**src/rtl/ac_sequencer.sv**
```systemverilog
// ac_sequencer
//   Runs one dot-product accumulation on the 24-bit AC register per command:
//   initialise AC (clear or preload), accept `len` operand pairs over a
//   valid/ready handshake pulsing AC's load-from-ALU strobe once per pair,
//   then latch the final AC value into `result` and pulse `done`.
//   This block is the only driver of AC's control pins.
//
// Ports
//   clk, rst          clock, asynchronous active-low reset
//   start, len,       command strobe (IDLE only) with pair count,
//   init_en, init_val init mode (1 = preload init_val, 0 = clear) and value
//   abort             synchronous cancel of the running command
//   inc_req           single AC increment request while idle
//   op_valid/op_ready operand-pair handshake with the fetch unit
//   ac_q              AC data_out
//   ac_rst, ac_write_en, ac_alu_to_ac, ac_incre, ac_data   AC control/data_in
//   idx               index of the next pair to accept
//   busy, done, result  status, completion pulse, final AC value
`timescale 1ns/1ps

module ac_sequencer #(
    parameter int unsigned WORD  = 24,
    parameter int unsigned CNT_W = 8
) (
    input  logic             clk,
    input  logic             rst,
    input  logic             start,
    input  logic [CNT_W-1:0] len,
    input  logic             init_en,
    input  logic [WORD-1:0]  init_val,
    input  logic             abort,
    input  logic             inc_req,
    input  logic             op_valid,
    output logic             op_ready,
    input  logic [WORD-1:0]  ac_q,
    output logic             ac_rst,
    output logic             ac_write_en,
    output logic             ac_alu_to_ac,
    output logic             ac_incre,
    output logic [WORD-1:0]  ac_data,
    output logic [CNT_W-1:0] idx,
    output logic             busy,
    output logic             done,
    output logic [WORD-1:0]  result
);

    typedef enum logic [2:0] {
        S_IDLE,
        S_INIT,
        S_WAIT_OP,
        S_ACC,
        S_DRAIN,
        S_DONE
    } state_t;

    state_t           state_q, state_d;
    logic [CNT_W-1:0] len_q, len_d;
    logic             init_en_q, init_en_d;
    logic [WORD-1:0]  init_val_q, init_val_d;
    logic [CNT_W-1:0] idx_q, idx_d;
    logic [WORD-1:0]  result_q, result_d;
    logic             abort_hit;

    always_ff @(posedge clk or negedge rst) begin
        if (!rst) begin
            state_q    <= S_IDLE;
            len_q      <= '0;
            init_en_q  <= 1'b0;
            init_val_q <= '0;
            idx_q      <= '0;
            result_q   <= '0;
        end else begin
            state_q    <= state_d;
            len_q      <= len_d;
            init_en_q  <= init_en_d;
            init_val_q <= init_val_d;
            idx_q      <= idx_d;
            result_q   <= result_d;
        end
    end

    // Abort only cancels an in-flight command; IDLE and DONE ignore it.
    assign abort_hit = abort && (state_q != S_IDLE) && (state_q != S_DONE);

    always_comb begin
        state_d    = state_q;
        len_d      = len_q;
        init_en_d  = init_en_q;
        init_val_d = init_val_q;
        idx_d      = idx_q;
        result_d   = result_q;

        unique case (state_q)
            S_IDLE: begin
                if (start) begin
                    len_d      = len;
                    init_en_d  = init_en;
                    init_val_d = init_val;
                    idx_d      = '0;
                    state_d    = S_INIT;
                end
            end
            S_INIT: begin
                state_d = (len_q != '0) ? S_WAIT_OP : S_DRAIN;
            end
            S_WAIT_OP: begin
                if (op_valid) begin
                    state_d = S_ACC;
                end
            end
            S_ACC: begin
                idx_d   = idx_q + CNT_W'(1);
                state_d = (idx_q == len_q - CNT_W'(1)) ? S_DRAIN : S_WAIT_OP;
            end
            S_DRAIN: begin
                result_d = ac_q;
                state_d  = S_DONE;
            end
            S_DONE: begin
                state_d = S_IDLE;
            end
            default: begin
                state_d = S_IDLE;
            end
        endcase

        if (abort_hit) begin
            state_d  = S_IDLE;
            idx_d    = idx_q;
            result_d = result_q;
        end
    end

    // AC strobes are suppressed in the abort cycle so a cancelled command
    // never touches AC on its way out.
    assign ac_rst       = (state_q == S_INIT) && !init_en_q && !abort_hit;
    assign ac_write_en  = (state_q == S_INIT) &&  init_en_q && !abort_hit;
    assign ac_alu_to_ac = (state_q == S_ACC) && !abort_hit;
    // The idle increment acts in the request cycle; it is qualified by rst so
    // that every output reads 0 while reset is held.
    assign ac_incre     = rst && (state_q == S_IDLE) && inc_req && !start;
    assign ac_data      = init_val_q;
    assign op_ready     = (state_q == S_WAIT_OP);
    assign idx          = idx_q;
    assign busy         = (state_q != S_IDLE);
    assign done         = (state_q == S_DONE);
    assign result       = result_q;

endmodule

```
**config.mk**
```make
export PLATFORM = ihp-sg13g2
export DESIGN_NAME = ac_sequencer
export DESIGN_NICKNAME = d
export VERILOG_FILES = /design/src/rtl/ac_sequencer.sv
export SDC_FILE = /design/constraint.sdc
export NUM_CORES = 1
export LEC_CHECK = 0
export ABC_AREA = 0
export CORE_ASPECT_RATIO = 0.9
export CORE_MARGIN = 30
export CORE_UTILIZATION = 66
export CTS_CLUSTER_DIAMETER = 150
export DETAILED_ROUTE_END_ITERATION = 12
export DONT_BUFFER_PORTS = 1
export PLACE_DENSITY = 0.91
export SYNTH_ARGS = -nofsm -noshare
export SYNTH_HDL_FRONTEND = slang
export SYNTH_SLANG_ARGS = --single-unit
```
**constraint.sdc**
```tcl
create_clock -name clk -period 1.7 [get_ports clk]
set_input_delay 0.085 -clock clk [delete_from_list [all_inputs] [get_ports clk]]
set_output_delay 0.085 -clock clk [all_outputs]
set_load 0.02 [all_outputs]
```
# After elaboration in Yosys (flattened, before gate mapping)
# Cells that the tools add are included.
[totals] n_memories=0 elab_cells=48 mem_bits_ro=0 mem_bits_rw=0 in_bits=63 ff_bits=68 latch_bits=0
[classes] multipliers=0 n_addsub=2 reduce_logical=21 n_shift=0 n_eq_ne=10 bitwise_logic=1 div=0 mux=8 magnitude_cmp=0
[op_table] op="$pmux 8 s2" count=1
[op_table] op="$mux 3" count=5
[op_table] op="$pmux 3 s5" count=1
[op_table] op="$logic_and 1x1->1" count=10
[op_table] op="$add 8x1->8 const B" count=1
[op_table] op="$eq 8x8->1" count=1
[op_table] op="$mux 8" count=1
[op_table] op="$reduce_bool 8->1" count=1
[op_table] op="$sub 8x1->8 const B" count=1
[op_table] op="$eq 3x2->1 const B" count=2
[op_table] op="$eq 3x3->1 const B" count=2
[op_table] op="$ne 3x3->1 const B" count=2
[op_table] op="$reduce_and 2->1" count=3
[op_table] op="$eq 3x1->1 const B" count=1
[op_table] op="$logic_not 1->1" count=3
[op_table] op="$logic_not 3->1" count=1
[op_table] op="$ne 3x2->1 const B" count=1
[op_table] op="$reduce_and 3->1" count=1
[op_table] op="$reduce_bool 3->1" count=1
[op_table] op="$ne 2x2->1 const B" count=1
[op_table] op="$reduce_bool 2->1" count=1
[op_table] op="$not 1->1" count=1

# Depth between registers and ports, before layout
# Gate-level depths: netlist of the first run.
[depth] word_depth=5 mapped_depth=8 depth_no_buf=5

# Worst setup path after synthesis of the first run
# Ideal clock, no wire load.
[synth_path] kind="reg-to-reg" from="register state_q[1]" to="register state_q[2]" path_slack_ps=503 stages_incl_launch_ff=6 arrival_ps=1064 cell_sequence="dfrbpq_1 buf_16 inv_1 nor4_1 nand4_1 o21ai_1"
[synth_between] elab_chain_cells=5 elab_cells_between_ends=14 cone_classes="eq/ne: 7; mux: 2; reduce/logical: 5"
[synth_lines] item="from (decl)" line="56" rtl="state_t state_q, state_d;"
[synth_lines] item="from (signal assigned)" line="73" rtl="state_q <= state_d;"
[synth_lines] item="$reduce_bool 3->1" line="83" rtl="assign abort_hit = abort && (state_q != S_IDLE) && (state_q != S_DONE);"
[synth_lines] item="$logic_and 1x1->1 (2 in series)" line="83"
[synth_lines] item="$ne 3x2->1 (no source line) / $ne 3x3->1 (equally long branches)"
[synth_lines] item="$reduce_and 2->1 (no source line)"
# Several ways; a longest one is shown, not always the timed one.
# A chain may end at the register's enable or synchronous reset.

# Worst setup path in the final report of the first run
[layout_path] from="register state_q[1]" to="register len_q[1]"
[layout_between] elab_chain_cells=2
[layout_lines] item="$logic_not 3->1" line="93" rtl="unique case (state_q)"
[layout_lines] item="$reduce_and 2->1 (no source line)"
[layout_lines] item="to (signal assigned)" line="74" rtl="len_q <= len_d;"
[layout_lines] item="to (decl)" line="57" rtl="logic [CNT_W-1:0] len_q, len_d;"
# Every way passes these cells.

==> results of run 1 <==
==> per-stage QoR <==
stage | instances | util | hold WS (ns) | instance area [um^2]
floorplan | 237 | - | 0.1806 | 5527
global placement | 241 | 0.6914 | 0.1833 | 5519
detailed placement | 243 | 0.6932 | 0.1885 | 5534
CTS | 332 | 0.8732 | -0.1146 | 6971
global route | 334 | 0.8809 | 0.02265 | 7033
finish | 334 | 0.8809 | 0.02363 | 7033
==> power groups by stage <==
stage          logic [W]  registers (W)  clock network [W]
2_1_floorplan   0.000705        0.00319                  0
6_report        0.000935        0.00332            0.00119
3_5_place_dp    0.000787        0.00333                  0
5_1_grt          0.00101        0.00338            0.00127
3_3_place_gp    0.000739        0.00333                  0
4_1_cts         0.000871        0.00332            0.00118
==> cell usage in the layout (no fill, tap or decap), types with 2 or more instances in the layout <==
cell type,Yosys,final
dfrbpq_1,68,68
dlygate4sd3_1,0,61
mux2_1,60,60
inv_1,9,21
buf_8,1,17
nor2_1,13,13
buf_1,4,13
o21ai_1,9,9
xor2_1,8,8
nand2_1,7,7
nor2b_1,7,7
nand3_1,6,6
nor4_1,5,5
nand4_1,5,5
nand2b_1,4,4
a21oi_1,4,4
xnor2_1,4,4
nor3_1,3,3
and4_1,3,3
and2_1,2,2
a21o_1,2,2
buf_4,0,2
buf_2,5,2
==> how the worst min path moves through the flow <==
stage            start          to  slack [ns]  depth (start not counted)
5_1_grt          abort  state_q[0]        0.02                          3
2_1_floorplan      rst  ac_data[0]        0.18                          0
3_3_place_gp   init_en   init_en_q        0.18                          2
3_5_place_dp   init_en   init_en_q        0.19                          2
6_report         abort  state_q[0]        0.02                          3
4_1_cts            rst  ac_data[3]       -0.11                          0
==> sequential cells by signal, summed over array words and instances (netlist names) <==
register and cells:
idx 8, ac_data 24, len_q 8, init_en_q 1
state_q 3, result 24
==> worst max-delay path: stages, from the launching register on <==
cell and delay, ns:
dfrbpq_1 0.22, nor3_1 0.22, inv_1 0.19, nor2_1 0.10, buf_2 0.16, buf_4 0.12, buf_1 0.22, buf_1 0.16
o21ai_1 0.08
==> layout make-up <==
cell class | count | area (um^2) | area share
Timing Repair Buffer | 79 | 1192 | 0.1695
Clock inverter | 12 | 65.32 | 0.009288
Sequential cell | 68 | 3331 | 0.4737
Inverter | 10 | 67.13 | 0.009546
Clock buffer | 17 | 391.9 | 0.05573
Multi-Input combinational cell | 148 | 1985 | 0.2822
==> metal layers <==
layer,share of wire,wire (um),GRT usage,up-vias
Metal5,0,0,0,-
Metal4,0.011,160,0.0007809,0
Metal3,0.47,6601,0.1312,33
Metal2,0.52,7264,0.1993,1100
Metal1,-,-,-,1076
==> logic make-up (layout without fill, tap and decap cells) <==
kind of cell,Yosys count,count (layout)
multiplexers,60,60
buffers and inverters,21,118
AO/OA/AOI/OAI,17,17
XOR/XNOR,12,12
flip-flops,68,68
AND/OR/NAND/NOR,59,59
==> flow_metrics.env, run 1 <==
export IMPL_status="finished with violations"
export IMPL_violations="fanout limit"
export IMPL_synthFlopType="dfrbpq_1"
export IMPL_setup_tns_ns=0
export IMPL_pwr_share_comb=0.172
export IMPL_dp_hpwl_mm=9.461
export IMPL_cts_sinks=68
export IMPL_r2r_cells=8
export IMPL_reg2reg_slack_ns=0.11
export IMPL_synth_seq_area_share=0.6028
export IMPL_synth_most_common_cell="dfrbpq_1"
export IMPL_gp_congestion=0.5777
export IMPL_worstSetupEndpointType="flip-flop"
export IMPL_crit_path_max_fanout=8
export IMPL_cts_made_buffers=17
export IMPL_via_per_inst=6.614
export IMPL_yosys_warnings=1
export IMPL_skew_ns=0.004158
export IMPL_rr_startpoint="state_q[1]"
export IMPL_clk_pin_slew_ns=0.03
export IMPL_setup_slack_ns=0.1097
export IMPL_die_w_um=156.5
export IMPL_post_cts_setup_buffers=0
export IMPL_preCtsSetupSlack_ns=0.1986
export IMPL_fin_crit_ns=1.590
export IMPL_cts_hold_buf=60
export IMPL_drt_pass1_iter_count=4
export IMPL_setup_violations=0
export IMPL_critPathKind="flip-flop to flip-flop"
export IMPL_num_rows=22
export IMPL_grt_overflow_total=0
export IMPL_power_share_sequential=0.609
export IMPL_synthSimpleGateAreaFrac=0.1001
export IMPL_first_iter_violations=190
export IMPL_muxShareOfSynthArea=0.1970
export IMPL_syn_avg_cell_area_um2=23.32
export IMPL_worstPathArrival_ns=1.79
export IMPL_cts_tree="done"
export IMPL_vias=2209
export IMPL_drc=0
export IMPL_synthXorXnorAreaFrac=0.03152
export IMPL_io_pins=126
export IMPL_grt_pass1_vias=2354
export IMPL_synth_nets=300
export IMPL_nWellTaps=0
export IMPL_regToRegEndpoint="len_q[1]"
export IMPL_cellPowerDensity_nw_per_um2=774.5
export IMPL_worstSetupStartpointType="flip-flop"
export IMPL_clockBufferDepth=2
export IMPL_synth_cells=237
export IMPL_grt_first_pass_wirelength_mm=19.69
export IMPL_routedWlPerCell_um=42.00
export IMPL_root_buffer="buf_4"
export IMPL_ys_seq_elements=68
export IMPL_area_growth_pct=27.25
export IMPL_hold_violations=0
export IMPL_fmax_mhz=628.8
export IMPL_synth_largest_area_cell="dfrbpq_1"
export IMPL_hold_class="primary input to flip-flop"
export IMPL_die_area_um2=22970
export IMPL_ant_nets=0
export IMPL_maxCapViolations=0
export IMPL_power_switching_w=0.001372
export IMPL_drive_above_1_share=0.07186
export IMPL_grt_setup_unrepaired="false"
export IMPL_drv_slew=0
export IMPL_leakagePower_nw=134.2
export IMPL_synth_area_leaders="dfrbpq_1, mux2_1, xor2_1, nor2_1, o21ai_1"
export IMPL_routed_wirelength_mm=14.03
export IMPL_switching_share=0.2519
export IMPL_drv_fanout=2
export IMPL_critPathRequiredTime_ns=1.90
export IMPL_p_int_w=0.004075
export IMPL_synth_compound_area_share=0.03053
export IMPL_worst_slew_pin_slew_ns=0.4565
export IMPL_endpoint="len_q[1]"
export IMPL_syn_area_um2=5527
export IMPL_htree_levels=4
export IMPL_die_h_um=146.8
export IMPL_start_util=0.6923
export IMPL_yosysTopAreaCellShare=0.6028
export IMPL_finalPower_w=0.005447
export IMPL_grt_max_degree=70
export IMPL_antenna_found_initial=0
export IMPL_clk_latency_ns=0.33
export IMPL_io_buffers=0
export IMPL_n_antenna_cell=0
export IMPL_grt_use_total=0.08111
export IMPL_finalCritPeriodShare=0.9355
export IMPL_slew_headroom=0.8180
export IMPL_finalNetCount=387
export IMPL_core_um2=7983
export IMPL_cts_resized=0
export IMPL_clkPwrFrac=0.219
export IMPL_synthTopCellsByCount="dfrbpq_1, mux2_1, nor2_1"
export IMPL_fillers=199
export IMPL_ys_types=29
export IMPL_vdd_drop_max_mv=4.593
export IMPL_synth_comb_area_leader="multiplexers"
export IMPL_startpoint="state_q[1]"
No activity file was read; power rests on OpenSTA's default activity.
==> run 2: changes to the inputs <==
==> constraint.sdc (replaced) <==
create_clock -name clk -period 1.7 [get_ports clk]
set_input_delay 0.17 -clock clk [delete_from_list [all_inputs] [get_ports clk]]
set_output_delay 0.17 -clock clk [all_outputs]
set_load 0.02 [all_outputs]
==> run 2 against run 1 <==
- the flow still finishes with violations (fanout limit)
- non-clock buffer count rose by 10
- via count up 2.6%
- sequential power barely moved
- design area up 0.49%
- sequential share of layout area fell by 0.23 points
- count of clock-buffer cells in the layout is the same
- critical path depth unchanged
- utilization rose by 0.43 points
- cell count up 3.0%
- total power hardly changed
- largest power group unchanged
==> flow_metrics.env, run 2 (synthesis gave the netlist of run 1 again) <==
export IMPL_cellPowerDensity_nw_per_um2=770.0
export IMPL_setup_violations=0
export IMPL_post_cts_setup_buffers=0
export IMPL_clk_pin_slew_ns=0.03
export IMPL_clk_latency_ns=0.33
export IMPL_timing_hold_ws_ns=0.03212
export IMPL_drt_pass1_iter_count=4
export IMPL_routedWlPerCell_um=41.94
export IMPL_die_w_um=156.5
export IMPL_leakagePower_nw=130.9
export IMPL_drv_slew=0
export IMPL_fillers=203
export IMPL_area_growth_pct=27.87
export IMPL_vias=2267
export IMPL_n_antenna_cell=0
export IMPL_drc=0
export IMPL_slew_headroom=0.8195
export IMPL_htree_levels=4
export IMPL_path_cells="nor3_1, inv_1, nor2_1, buf_2, buf_4, buf_1, buf_1, o21ai_1"
export IMPL_cts_tree="done"
export IMPL_worstSetupEndpointType="flip-flop"
export IMPL_critPathKind="flip-flop to flip-flop"
export IMPL_root_buffer="buf_4"
export IMPL_crit_top_cell="buf_1"
export IMPL_hold_class="primary input to flip-flop"
export IMPL_cts_made_buffers=17
export IMPL_grt_use_total=0.08297
export IMPL_drv_fanout=1
export IMPL_crit_path_max_fanout=8
export IMPL_gp_congestion=0.5777
export IMPL_die_h_um=146.8
export IMPL_grt_first_pass_wirelength_mm=19.98
export IMPL_worst_slew_pin_slew_ns=0.4526
export IMPL_io_pins=126
export IMPL_slowest_delay_ns=0.22
export IMPL_critPathRequiredTime_ns=1.91
export IMPL_vdd_drop_max_mv=8.043
export IMPL_violations="fanout limit"
export IMPL_start_util=0.6923
export IMPL_io_buffers=0
export IMPL_fmax_mhz=644.6
export IMPL_worstPathArrival_ns=1.76
export IMPL_critPathSlowestCell="dfrbpq_1"
export IMPL_nWellTaps=0
export IMPL_maxCapViolations=0
export IMPL_num_rows=22
export IMPL_status="finished with violations"
export IMPL_core_um2=7983
export IMPL_place_area_um2=5534
export IMPL_first_iter_violations=214
export IMPL_cts_sinks=68
export IMPL_finalNetCount=397
export IMPL_setup_tns_ns=0
export IMPL_fin_crit_ns=1.551
export IMPL_skew_ns=0.005463
export IMPL_routed_wirelength_mm=14.43
export IMPL_clockBufferDepth=2
export IMPL_instances_no_fill=344
export IMPL_grt_overflow_total=0
export IMPL_final_common_cell="dfrbpq_1"
export IMPL_drive_above_1_share=0.06686
export IMPL_ant_nets=0
export IMPL_die_area_um2=22970
export IMPL_via_per_inst=6.590
export IMPL_worstSetupStartpointType="flip-flop"
export IMPL_layout_common_cells="dfrbpq_1, dlygate4sd3_1, mux2_1"
export IMPL_dp_hpwl_mm=9.461
export IMPL_grt_pass1_vias=2370
export IMPL_dp_cells=243
export IMPL_grt_setup_unrepaired="false"
export IMPL_antenna_found_initial=0
export IMPL_finalCritPeriodShare=0.9125
export IMPL_hold_violations=0
export IMPL_grt_max_degree=42
export IMPL_fin_area_um2=7067
[run 2: stage by stage]
| step | utilization | total power, W | setup WS, ns |
|---|---|---|---|
| final | 0.8852 | 0.005442 | 0.1487 |
| after detailed placement | 0.6932 | 0.004117 | 0.1986 |
| after floorplan | - | 0.003900 | 0.5031 |
| after global placement | 0.6914 | 0.004065 | 0.3941 |
| after global routing | 0.8852 | 0.005645 | 0.04690 |
| after CTS | 0.8752 | 0.005394 | 0.1929 |
[run 2: final cells by class]
type,count,area [um^2],share of cell area
clock buffer,17,391.9,0.05546
clock inverter,12,65.32,0.009243
inverter,10,67.13,0.009499
multi-input combinational,148,1985,0.2809
sequential,68,3331,0.4714
timing repair buffer,89,1227,0.1736
[run 2: worst max-delay path: cells and delay by family (launching register included)]
kind | cells | cell delay (ns)
flops | 1 | 0.22
simple gates | 2 | 0.28
compound gates | 1 | 0.08
buf+inv | 5 | 0.85
[run 2: worst paths after layout]
kind | endpoint | startpoint | cells after the start | slack [ns]
worst max-delay path | len_q[1] | state_q[1] | 8 | 0.15
worst min-delay path | state_q[1] | start | 4 | 0.03
worst max register to register | len_q[1] | state_q[1] | 8 | 0.15
worst min register to register | init_en_q | init_en_q | 2 | 0.32
max in group asynchronous | ac_data[0] | rst | 4 | 0.51
min in group asynchronous | state_q[1] | rst | 1 | 0.39
[run 2: per-layer routing]
layer | wire (um) | GRT usage | vias up
Metal2 | 7411 | 0.2015 | 1113
Metal1 | - | - | 1092
Metal3 | 6745 | 0.1360 | 60
Metal4 | 264 | 0.0009762 | 2
Metal5 | 6 | 0 | -
[run 2: power breakdown]
| part | internal [W] | switching [W] | total (W) |
|---|---|---|---|
| registers | 0.00281 | 0.000504 | 0.00332 |
| logic | 0.000534 | 0.000397 | 0.000930 |
| clock network | 0.000729 | 0.000466 | 0.00120 |
| total | 0.00407 | 0.00137 | 0.00544 |
[run 2: what timing repair did]
action / in CTS / in global routing
hold buffers: 61 / 0
endpoints found under the hold margin: 99 / 0
resized for setup: 0 / 0
==> run 3: changes to the inputs <==
--- a/config.mk
+++ b/config.mk
@@ -8,11 +8,12 @@
 export ABC_AREA = 0
 export CORE_ASPECT_RATIO = 0.9
 export CORE_MARGIN = 30
-export CORE_UTILIZATION = 66
+export CORE_UTILIZATION = 67
+export CTS_BUF_LIST = sg13g2_buf_4 sg13g2_buf_8
 export CTS_CLUSTER_DIAMETER = 150
 export DETAILED_ROUTE_END_ITERATION = 12
 export DONT_BUFFER_PORTS = 1
-export PLACE_DENSITY = 0.91
+export PLACE_DENSITY = 0.92
 export SYNTH_ARGS = -nofsm -noshare
 export SYNTH_HDL_FRONTEND = slang
 export SYNTH_SLANG_ARGS = --single-unit
==> run 3 against run 2 <==
- the run still ends with fanout limit unresolved
- total power is 0.29% lower
- clock power about the same
- via count about the same
- utilization up 0.66 points
- critical path depth down 4
- sequential power about the same
- die area decreased by 0.90%
==> flow_metrics.env, run 3 (synthesis gave the netlist of run 1 again) <==
export IMPL_io_pins=126
export IMPL_drv_fanout=1
export IMPL_vdd_drop_max_mv=7.157
export IMPL_routedWlPerCell_um=40.98
export IMPL_place_area_um2=5532
export IMPL_start_util=0.6993
export IMPL_grt_setup_unrepaired="false"
export IMPL_root_buffer="buf_4"
export IMPL_grt_pass1_vias=2302
export IMPL_routed_wirelength_mm=14.14
export IMPL_die_h_um=146.2
export IMPL_via_per_inst=6.568
export IMPL_area_growth_pct=27.54
export IMPL_min_from="abort"
export IMPL_htree_levels=4
export IMPL_timing_hold_ws_ns=0.01669
export IMPL_core_um2=7904
export IMPL_layout_common_cells="dfrbpq_1, mux2_1, dlygate4sd3_1"
export IMPL_clockBufferDepth=2
export IMPL_die_area_um2=22760
export IMPL_grt_overflow_total=0
export IMPL_finalPower_w=0.005426
export IMPL_num_rows=22
export IMPL_critPathRequiredTime_ns=1.53
export IMPL_first_iter_violations=138
export IMPL_drv_slew=0
export IMPL_final_common_cell="dfrbpq_1"
export IMPL_crit_path_max_fanout=8
export IMPL_metal2_length_mm=7.205
export IMPL_n_antenna_cell=0
export IMPL_grt_first_pass_wirelength_mm=19.52
export IMPL_rr_startpoint="state_q[1]"
export IMPL_cellPowerDensity_nw_per_um2=769.7
export IMPL_fmax_mhz=683.4
export IMPL_finalNetCount=398
export IMPL_fin_area_um2=7049
export IMPL_skew_ns=0.002074
export IMPL_status="finished with violations"
export IMPL_leakagePower_nw=129.8
export IMPL_slew_headroom=0.8599
export IMPL_dr_wl_metal3_mm=6.501
export IMPL_setup_tns_ns=0
export IMPL_drt_pass1_iter_count=4
export IMPL_cts_tree="done"
export IMPL_wl_metal4_um=432
export IMPL_worstSetupStartpointType="flip-flop"
export IMPL_die_w_um=155.7
export IMPL_ant_nets=0
export IMPL_io_buffers=0
export IMPL_fin_crit_ns=1.463
export IMPL_worstPathArrival_ns=1.29
export IMPL_drive_above_1_share=0.07246
export IMPL_hold_class="primary input to flip-flop"
export IMPL_vias=2266
export IMPL_grt_use_total=0.08209
export IMPL_grt_max_degree=57
export IMPL_drc=0
export IMPL_fin_util=0.8919
export IMPL_fillers=183
export IMPL_hold_violations=0
export IMPL_nWellTaps=0
export IMPL_finalCritPeriodShare=0.8608
export IMPL_critPathKind="flip-flop to primary output"
export IMPL_cts_made_buffers=17
export IMPL_gp_congestion=0.5446
export IMPL_setup_violations=0
export IMPL_dp_hpwl_mm=8.953
export IMPL_startpoint="state_q[1]"
export IMPL_clk_pin_slew_ns=0.03
export IMPL_worstSetupEndpointType="primary output"
export IMPL_violations="fanout limit"
export IMPL_maxCapViolations=0
export IMPL_clk_latency_ns=0.33
export IMPL_antenna_found_initial=0
export IMPL_worst_slew_pin_slew_ns=0.3513
export IMPL_cts_sinks=68
run 3: cell types whose count changed in the layout (fill, tap and decap cells not counted), sizes merged:
cell	delta
dlygate4sd3	-1
buf	+2
run 3: timing repair:
| item | CTS | global route |
|---|---|---|
| resized for setup | 0 | 0 |
| endpoints found under the hold margin | 114 | 0 |
| hold buffers | 60 | 0 |
| setup buffers | 0 | 0 |
run 3: final timing paths:
path | to | slack [ns] | cells after the start
hold / removal | state_q[1] | 0.02 | 3
min in group asynchronous | result[20] | 0.53 | 2
setup / recovery | ac_alu_to_ac | 0.24 | 4
hold reg to reg | init_en_q | 0.33 | 2
max in group asynchronous | ac_data[19] | 0.76 | 3
setup reg to reg | idx[3] | 0.38 | 7
run 3: cell type report:
| type | instances | area, um^2 | share of cell area |
|---|---|---|---|
| multi-input combinational | 148 | 1985 | 0.2816 |
| clock inverter | 12 | 65.32 | 0.009266 |
| clock buffer | 17 | 391.9 | 0.05560 |
| sequential | 68 | 3331 | 0.4726 |
| inverter | 10 | 67.13 | 0.009524 |
| timing repair buffer | 90 | 1208 | 0.1714 |
run 3: through the flow:
step	cells	setup slack (ns)
after floorplan	237	0.5031
after global placement	245	0.4484
after detailed placement	245	0.3961
after CTS	334	0.03504
after global routing	345	0.1631
final	345	0.2367
run 3: power by group:
part	internal, W	switching (W)
logic	0.000533	0.000390
clock network	0.000729	0.000466
registers	0.00281	0.000496
run 3: worst max-delay path: stages, from the launching register on:
cell and delay, ns:
dfrbpq_1 0.19, buf_1 0.16, inv_1 0.11, nor4_1 0.32
buf_1 0.20
run 3: metal layers:
| layer | part of all wire | GRT usage | vias up |
|---|---|---|---|
| Metal1 | - | - | 1096 |
| Metal2 | 0.51 | 0.1987 | 1115 |
| Metal3 | 0.46 | 0.1322 | 55 |
| Metal4 | 0.031 | 0.004507 | 0 |
| Metal5 | 0 | 0 | - |
